## src/rtl/uart_tx_ctrl.sv

```systemverilog
// uart_tx_ctrl: UART transmit framing FSM driving an external serializer, one bit per clk.
// Define UART_TX_PARITY_EN to compile in the optional parity slot (par_en/par_typ are otherwise ignored).
module uart_tx_ctrl #(
  parameter int DWIDTH = 8
) (
  input  logic              clk,
  input  logic              rst,
  input  logic [DWIDTH-1:0] p_data,
  input  logic              data_valid,
  input  logic              par_en,
  input  logic              par_typ,
  input  logic              ser_data,
  input  logic              ser_done,
  output logic              ser_en,
  output logic [DWIDTH-1:0] ser_p_data,
  output logic              tx_out,
  output logic              busy
);
`ifdef UART_TX_PARITY_EN
  typedef enum logic [2:0] {IDLE, START, DATA, PARITY, STOP} state_t;
`else
  typedef enum logic [2:0] {IDLE, START, DATA, STOP} state_t;
`endif
  state_t state, next;
  logic   accept;
  assign accept = data_valid && (state == IDLE || state == STOP);
`ifdef UART_TX_PARITY_EN
  logic par_bit, par_act;
  always_ff @(posedge clk or posedge rst)
    if (rst) begin
      par_bit <= 1'b0;
      par_act <= 1'b0;
    end else if (accept) begin
      par_bit <= (^p_data) ^ par_typ;
      par_act <= par_en;
    end
`else
  logic unused_par;
  assign unused_par = par_en ^ par_typ;
`endif
  always_ff @(posedge clk or posedge rst)
    if (rst) begin
      state      <= IDLE;
      ser_p_data <= '0;
    end else begin
      state <= next;
      if (accept) ser_p_data <= p_data;
    end
  always_comb begin
    next = state;
    case (state)
      IDLE:    next = accept ? START : IDLE;
      START:   next = DATA;
`ifdef UART_TX_PARITY_EN
      DATA:    next = ser_done ? (par_act ? PARITY : STOP) : DATA;
      PARITY:  next = STOP;
`else
      DATA:    next = ser_done ? STOP : DATA;
`endif
      STOP:    next = accept ? START : IDLE;
      default: next = IDLE;
    endcase
  end
  assign busy   = (state != IDLE) && (state != STOP);
  assign ser_en = (state == START) || (state == DATA && !ser_done);
`ifdef UART_TX_PARITY_EN
  assign tx_out = (state == START)  ? 1'b0 :
                  (state == DATA)   ? ser_data :
                  (state == PARITY) ? par_bit : 1'b1;
`else
  assign tx_out = (state == START) ? 1'b0 :
                  (state == DATA)  ? ser_data : 1'b1;
`endif
endmodule

```

## config.mk

```make
export PLATFORM = ihp-sg13g2
export DESIGN_NAME = uart_tx_ctrl
export DESIGN_NICKNAME = d
export VERILOG_FILES = /design/src/rtl/uart_tx_ctrl.sv
export SDC_FILE = /design/constraint.sdc
export NUM_CORES = 1
export LEC_CHECK = 0
export ABC_AREA = 1
export BUFFER_PORTS_ARGS = -buffer_cell sg13g2_buf_2
export CAP_MARGIN = 20
export CORE_AREA = 22 22 85 88
export CTS_CLUSTER_SIZE = 4
export DETAILED_ROUTE_END_ITERATION = 8
export DIE_AREA = 0 0 107 110
export SKIP_LAST_GASP = 1
export SLEW_MARGIN = 25
export SYNTH_ARGS = -nofsm -noshare
export SYNTH_HDL_FRONTEND = slang
export SYNTH_SLANG_ARGS = --single-unit
```

## constraint.sdc

```tcl
create_clock -name clk -period 0.8 [get_ports clk]
set_clock_uncertainty 0.05 [all_clocks]
set_input_delay 0.04 -clock clk [delete_from_list [all_inputs] [get_ports clk]]
set_output_delay 0.04 -clock clk [all_outputs]
set_load 0.02 [all_outputs]
```

Word-level counts from Yosys, hierarchy flattened
Index checks and enable logic that the tools add are counted.
- flip-flop bits (word level): 11
- latch bits: 0
- RAM bits: 0
- ROM bits: 0
- input port bits: 15
- memories: 0
- add/sub/neg operators: 0
- multiply operators: 0
- divide/modulo/power cells: 0
- magnitude comparators: 0
- eq/ne operators: 4
- shift operators: 0
- mux-type cells: 5
- bitwise operators: 0
- reduce and logical (&&, ||, !) cells: 9
- operators by type and width (cell ; number):
    $eq 3x2->1 const B ; 2
    $pmux 2 s3 ; 1
    $mux 1 ; 4
    $eq 3x1->1 const B ; 1
    $logic_and 1x1->1 ; 3
    $logic_not 3->1 ; 1
    $ne 3x2->1 const B ; 1
    $reduce_bool 3->1 ; 1
    $logic_or 1x1->1 ; 2
    $reduce_or 2->1 ; 1
    $logic_not 1->1 ; 1

Longest topological paths before layout
Gate-level depths: netlist of run 1.
- word-level depth: 5
- gate-level depth with buffers: 4
- mapped depth without buffers: 4

Worst setup path before layout of run 1
Ideal clock, no wire load.
- path type: flip-flop to flip-flop
- start point: reg state[1]
- end point: reg ser_p_data[0]
- setup time: 0.120 ns
- data arrival time: 0.694 ns
- data required time: 0.630 ns
- path slack: -0.064 ns
- cell stages (with the launch flop): 5
- path buffers: 0
- period minus slack after synthesis: 0.864 ns
- cell sequence: dfrbpq_1 > xnor2_1 > nand2_2 > nand2_1 > nand2_1
- word-level cells in the longest chain between the ends: 3
- elaborated cells on any way between the ends: 4
- classes of those cells: eq/ne (1); reduce/logical (3)
- ends and longest elaborated chain (element ; RTL line ; RTL):
    start, declared ; 24 ; state_t state, next;
    start signal, assigned ; 46 ; state <= next;
    $eq 3x2->1 / $logic_not 3->1 (equally long branches) ; 26 ; assign accept = data_valid && (state == IDLE || state == STOP);
    $logic_or 1x1->1 (*) ; 26 ;
    $logic_and 1x1->1 (*) ; 26 ;
    end signal, assigned ; 47 ; if (accept) ser_p_data <= p_data;
    end, declared ; 15 ; output logic [DWIDTH-1:0] ser_p_data,
Every way passes the cells marked *; elsewhere a longest branch is shown, timed or not.
A chain may end at the register's enable or synchronous reset.

Worst setup path after layout of run 1
- start point: reg state[0]
- end point: out ser_en
- word-level cells in the longest chain between the ends: 3
- elaborated cells on any way between the ends: 4
- classes of those cells: eq/ne (2); reduce/logical (2)
- ends and longest elaborated chain (element ; RTL line ; RTL):
    $eq 3x2->1 ; 65 ; assign ser_en = (state == START) || (state == DATA && !ser_done);
    $logic_and 1x1->1 ; 65 ;
    $logic_or 1x1->1 (*) ; 65 ;
    end, declared ; 14 ; output logic ser_en,
Marks and branches as above.

==> results.ini, run 1 <==
[status]
status = finished, violations left
violations = negative setup slack

[sta]
slew_viol_final = 0
tightest_slew_ns = 0.186
period_minus_slack_ns = 0.843
setup_viol = 1
post-route-period-util_pct = 105
rsz0062_at_grt = true
relSlewSlack_pct = 92.6
timing.final.ws_setup_ns = -0.0428
fmax_mhz = 1190
drv_fanout = 0
hold_viol = 0
holdWs_ns = 0.00665

[critical_path]
cp-end-kind = output port
start_kind = flop
cp_data_arrival_time_ns = 0.75
rr_worst_depth = 4
crit_top_cell = inv_2
crit_chain = buf_1 -> inv_2 -> nand2_2 -> inv_2 -> a21o_1 -> buf_8
r2r_start = state[1]
critPathMaxFanout = 2
rr_endpoint = ser_p_data[6]
slowest_delay_ns = 0.20
critPathSlowestCell = dfrbpq_2
reg2reg_slack_ns = 0.01
path_class = flop to output port
cp.required_ns = 0.71

[placement]
placed_cells = 77
portBuffers = 23
dp_hpwl_microns = 1600
placed_cell_area_sq_mm = 0.00107
gp_congestion = 0.506

[finish]
drive_gt1_share_pct = 40.9
insertedDiodeCount = 0
seq_area_sq_um = 494
finalNetCount = 105
nFillCells = 280
finish.instance_area_sq_mm = 0.00124
syn2layout_area_growth_pct = 57.0
final_common_cell = buf_2
multi_input_area_sq_um = 263
mostFrequentLayoutCells = buf_2 (26), nand2_1 (16), nand3_1 (8), dfrbpq_1 (8), dlygate4sd3_1 (6)
stdcell_count = 88

[detailed_routing]
wire_per_inst_microns = 22.4
wl_metal3_microns = 807
route.metal4.wl_microns = 5
vias = 410
drc = 0
postRouteAntennaNets = 0
via_per_inst = 4.66
drt_iter0_drc = 27
drt-pass1-iter-count = 3
routed_wl_microns = 1970
wl_metal2_microns = 1160

[synthesis]
avgSynthCellArea_sq_um = 16.4
yosysTopAreaCellShare_pct = 62.1
synth.distinct_cells = 11
synthTopCellsByArea = dfrbpq_1 (62%), nand2_1 (16%), nand3_1 (9.2%)
synth_seq_cells = 10
syn_nets = 63
syn_inst = 48
synth_warnings = 1
synth_area_sq_um = 789
yosysSeqAreaShare_pct = 62.1
yosys.area.top_type = dfrbpq_1

[clock_network]
root_buffer = buf_2
clock_latency_ns = 0.16
cts.reportedPaths.clkPinSlew_ns = 0.05
numClockSinks = 10
htreeDepth = 1
clock_path_buffers = 2
cts_made_buffers = 3
tritoncts = built

[grt]
grt_usage_pct = 2.41
grt_first_pass_wirelength_microns = 2830
grt_max_degree = 9
grt_pass1_vias = 411
overflow = 0
grt_antenna_before_repair = 0

[pwr]
cellLeakagePower_uw = 0.182
ir_drop_mv = 6.85
p_per_area_mw_per_mm2 = 1860

[die]
coreArea_sq_mm = 0.00404
chipWidth_microns = 107
rows = 17
die-area_sq_mm = 0.0118
n_tap_cell = 0
fp.dieH_microns = 110
io_pins = 26
initial_utilization_pct = 19.5

[worst_hold_path]
holdCritStartpoint = p_data[2]
holdPathEnd = ser_p_data[2]
whs_path_depth = 3
hp-class = input port to flop

[flow_run]
drv_cap = 0

==> per-layer routing <==
layer	global-route usage [%]	share of wire [%]	vias to the layer above
Metal1	-	-	241
Metal5	0	0	-
Metal2	6.70	59	167
Metal4	0	0.25	0
Metal3	3.31	41	2
==> critical path: cells and delay by family (launching register included) <==
family	cells	cell delay, ns
buf+inv	4	0.22
flops	1	0.20
simple gates	1	0.05
compound gates	1	0.12
==> metrics by stage <==
step / TNS, ns / total power [uW] / util, % / setup WS (ns)
6_report: -0.0428 / 2310 / 30.7 / -0.0428
5_1_grt: -0.440 / 2430 / 30.7 / -0.0751
3_3_place_gp: 0 / 1990 / 26.4 / 0.0204
2_1_floorplan: -0.496 / 1560 / - / -0.0577
4_1_cts: -0.0437 / 2280 / 29.9 / -0.0386
3_5_place_dp: 0 / 2010 / 26.4 / 0.0108
==> Yosys cell counts <==
cell,instances
nand2_2,1
dfrbpq_1,10
nor2_1,1
a21o_1,1
nand3_1,8
inv_1,6
a21oi_1,1
xnor2_1,1
o21ai_1,1
nand2_1,17
buf_1,1
==> registers in the layout, indices dropped and copies added (netlist names) <==
name / flops
ser_p_data: 8
state: 2
==> how the worst max path moves through the flow <==
stage | startpoint | endpoint | cells after the start
floorplan | state[1] | ser_p_data[0] | 4
global placement | state[0] | ser_p_data[2] | 4
detailed placement | state[0] | ser_p_data[2] | 4
CTS | state[0] | ser_en | 6
global route | state[0] | ser_en | 5
finish | state[0] | ser_en | 6
==> cell families (layout without fill, tap and decap cells) <==
logic type,Yosys count,count (layout),synth area share (%)
xor gates and xnor gates,1,1,1.84
DFF,10,10,62.1
buffers and inverters,7,47,5.06
and+or+nand+nor,27,27,27.1
AOI/OAI and AO/OA,3,3,3.91
==> power by group <==
part | switching, uW | internal, uW
clock network | 96.8 | 74.5
logic | 573 | 466
registers | 74.8 | 1020
==> layout make-up <==
type                    count  share of cell area, %
flip-flops and latches     10                   39.8
repair buffers             38                   33.8
multi-input cells          31                   21.2
inverters                   6                   2.93
clock buffers               3                   2.20
==> timing repair <==
| item | CTS | global route |
|---|---|---|
| resized for setup | 5 | 2 |
| pin swaps | 2 | 0 |
| hold buffers | 5 | 1 |
| setup buffers | 1 | 1 |
| hold endpoints to repair | 5 | 1 |
| endpoints found under the setup margin | 6 | 11 |
Power figures use the tool's default switching activity.
==> run 2, diff against run 1 <==
--- a/config.mk
+++ b/config.mk
@@ -12,6 +12,7 @@
 export CTS_CLUSTER_SIZE = 4
 export DETAILED_ROUTE_END_ITERATION = 8
 export DIE_AREA = 0 0 107 110
+export PLACE_DENSITY_LB_ADDON = 0.15
 export SKIP_LAST_GASP = 1
 export SLEW_MARGIN = 25
 export SYNTH_ARGS = -nofsm -noshare
==> run 2 against run 1 <==
The flow still finishes with violations (negative setup slack). First-iteration DRC count fell by 100%. Final cell count rose by 3.4%. Worst setup slack improved by 0.028 ns. Cell area rose by 7.9%. Sequential share of layout area fell by 2.9 points. Sequential power barely moved. Combinational power rose by 34%. Critical path type is now flop to flop. Clock-buffer cell count did not move. Fmax rose by 3.4%. Register-to-register slack got worse by 0.03 ns. Die area did not move.
==> results.ini, run 2 (same netlist as run 1, synthesis figures left out) <==
[finish]
syn2layout_area_growth_pct = 69.4  ; was 57.0%
top_regs = ser_p_data (8), state (2)  ; unchanged
drive_gt1_share_pct = 51.6  ; was 40.9%
final_util_pct = 33.1  ; was 30.7%
stdcell_count = 91  ; was 88
top_register = ser_p_data  ; unchanged
finalNetCount = 108  ; was 105
final_common_cell = buf_2  ; unchanged
largest_register_ffs = 8  ; unchanged
mostFrequentLayoutCells = buf_2 (29), nand2_1 (11), nand3_1 (8), dfrbpq_1 (8)  ; was buf_2 (26), nand2_1 (16), nand3_1 (8), dfrbpq_1 (8), dlygate4sd3_1 (6)
insertedDiodeCount = 0  ; unchanged

[pwr]
cellLeakagePower_uw = 0.173  ; was 0.182 uW
ir_drop_mv = 19.4  ; was 6.85 mV
p_per_area_mw_per_mm2 = 2000  ; was 1860 mW/mm^2

[detailed_routing]
drt_iter0_drc = 0  ; was 27
via_per_inst = 4.52  ; was 4.66
drt-pass1-iter-count = 1  ; was 3
postRouteAntennaNets = 0  ; unchanged
wl_metal3_microns = 830  ; was 807 microns
wl_metal2_microns = 1210  ; was 1160 microns
vias = 411  ; was 410
route.metal4.wl_microns = 0  ; was 5 microns
wire_per_inst_microns = 22.5  ; was 22.4 microns
routed_wl_microns = 2040  ; was 1970 microns
drc = 0  ; unchanged

[sta]
rsz0062_at_grt = true  ; unchanged
slew_viol_final = 0  ; unchanged
period_minus_slack_ns = 0.815  ; was 0.843 ns
post-route-period-util_pct = 102  ; was 105%
hold_viol = 0  ; unchanged
timing.final.ws_setup_ns = -0.0152  ; was -0.0428 ns
drv_fanout = 0  ; unchanged
holdWs_ns = 0.00628  ; was 0.00665 ns
setup_viol = 10  ; was 1
fin_tns_setup_ns = -0.0889  ; was -0.0428 ns
fmax_mhz = 1230  ; was 1190 MHz
relSlewSlack_pct = 93.5  ; was 92.6%
tightest_slew_ns = 0.163  ; was 0.186 ns

[flow_run]
drv_cap = 0  ; unchanged

[critical_path]
cp-end-kind = flop  ; was output port
critPathMaxFanout = 5  ; was 2
start_kind = flop  ; unchanged
cp.required_ns = 0.80  ; was 0.71 ns
path_class = flop to flop  ; was flop to output port
slowest_delay_ns = 0.20  ; about the same
reg2reg_slack_ns = -0.02  ; was 0.01 ns
crit_chain = xnor2_1 -> buf_1 -> buf_8 -> nand3_1 -> nand2_2  ; was buf_1 -> inv_2 -> nand2_2 -> inv_2 -> a21o_1 -> buf_8
critPathSlowestCell = dfrbpq_2  ; unchanged
cp_data_arrival_time_ns = 0.81  ; was 0.75 ns

[placement]
portBuffers = 23  ; unchanged
gp_congestion = 0.501  ; was 0.506
placed_cells = 77  ; unchanged
dp_hpwl_microns = 1620  ; was 1600 microns

[grt]
grt_max_degree = 7  ; was 9
grt_first_pass_wirelength_microns = 3200  ; was 2830 microns
overflow = 0  ; unchanged
grt_antenna_before_repair = 0  ; unchanged
grt_usage_pct = 2.61  ; was 2.41%
grt_pass1_vias = 493  ; was 411

[worst_hold_path]
hp-class = input port to flop  ; unchanged

[status]
status = finished, violations left  ; unchanged
violations = negative setup slack  ; unchanged

[clock_network]
cts.reportedPaths.clkPinSlew_ns = 0.06  ; was 0.05 ns
cts_made_buffers = 3  ; unchanged
numClockSinks = 10  ; unchanged
clock_path_buffers = 2  ; unchanged
clock_latency_ns = 0.16  ; about the same
root_buffer = buf_2  ; unchanged
htreeDepth = 1  ; unchanged
tritoncts = built  ; unchanged

[die]
n_tap_cell = 0  ; unchanged
die-area_sq_mm = 0.0118  ; unchanged
initial_utilization_pct = 19.5  ; unchanged
coreArea_sq_mm = 0.00404  ; unchanged
io_pins = 26  ; unchanged
rows = 17  ; unchanged
fp.dieH_microns = 110  ; unchanged
chipWidth_microns = 107  ; unchanged

-- run 2: cell count changes in the layout (fill, tap and decap cells not counted), sizes merged --
cell and delta:
dlygate4sd3 +1, buf +2
-- run 2: final timing paths --
check                                    from             to  cells past startpoint
worst max register to register       state[0]  ser_p_data[2]                      5
worst max-delay path                 state[0]  ser_p_data[2]                      5
max in group asynchronous                 rst       state[1]                      3
worst min-delay path                p_data[2]  ser_p_data[2]                      3
min in group asynchronous                 rst  ser_p_data[2]                      2
worst min register to register  ser_p_data[7]  ser_p_data[7]                      2
-- run 2: cell type report --
type / count / area, sq um
fillers: 297 / 2700
clock buffers: 3 / 27.2
repair buffers: 41 / 490
multi-input cells: 31 / 290
inverters: 6 / 36.3
flip-flops and latches: 10 / 494
-- run 2: through the flow --
| step | total power [uW] | setup WS, ns | instance area, sq um |
|---|---|---|---|
| after floorplan | 1560 | -0.0577 | 789 |
| after CTS | 2440 | -0.0272 | 1260 |
| final | 2670 | -0.0152 | 1340 |
| after global routing | 2850 | -0.0949 | 1340 |
| after global placement | 1990 | 0.0121 | 1050 |
| after detailed placement | 2000 | -0.00469 | 1050 |
-- run 2: critical path, delay by kind of cell, from the launching register on --
kind | cells | cell delay (ns)
xor gates and xnor gates | 1 | 0.12
buffers and inverters | 2 | 0.19
DFF | 1 | 0.20
and+or+nand+nor | 2 | 0.14
-- run 2: power breakdown --
group	switching, uW	internal [uW]
sequential	79.5	1020
combinational	637	752
clock	105	74.8
total	821	1850
-- run 2: repair_timing --
| action | CTS | global route |
|---|---|---|
| endpoints found under the setup margin | 10 | 12 |
| endpoints found under the hold margin | 7 | 0 |
| hold buffers | 7 | 0 |
| pin swaps | 3 | 3 |
| resized for setup | 10 | 13 |
| setup buffers | 3 | 1 |
-- run 2: layer usage --
metal / GRT usage (%) / vias to the layer above / part of all wire, %
Metal5: 0 / - / 0
Metal4: 0 / 0 / 0
Metal3: 3.89 / 0 / 41
Metal2: 6.90 / 166 / 59
Metal1: - / 245 / -
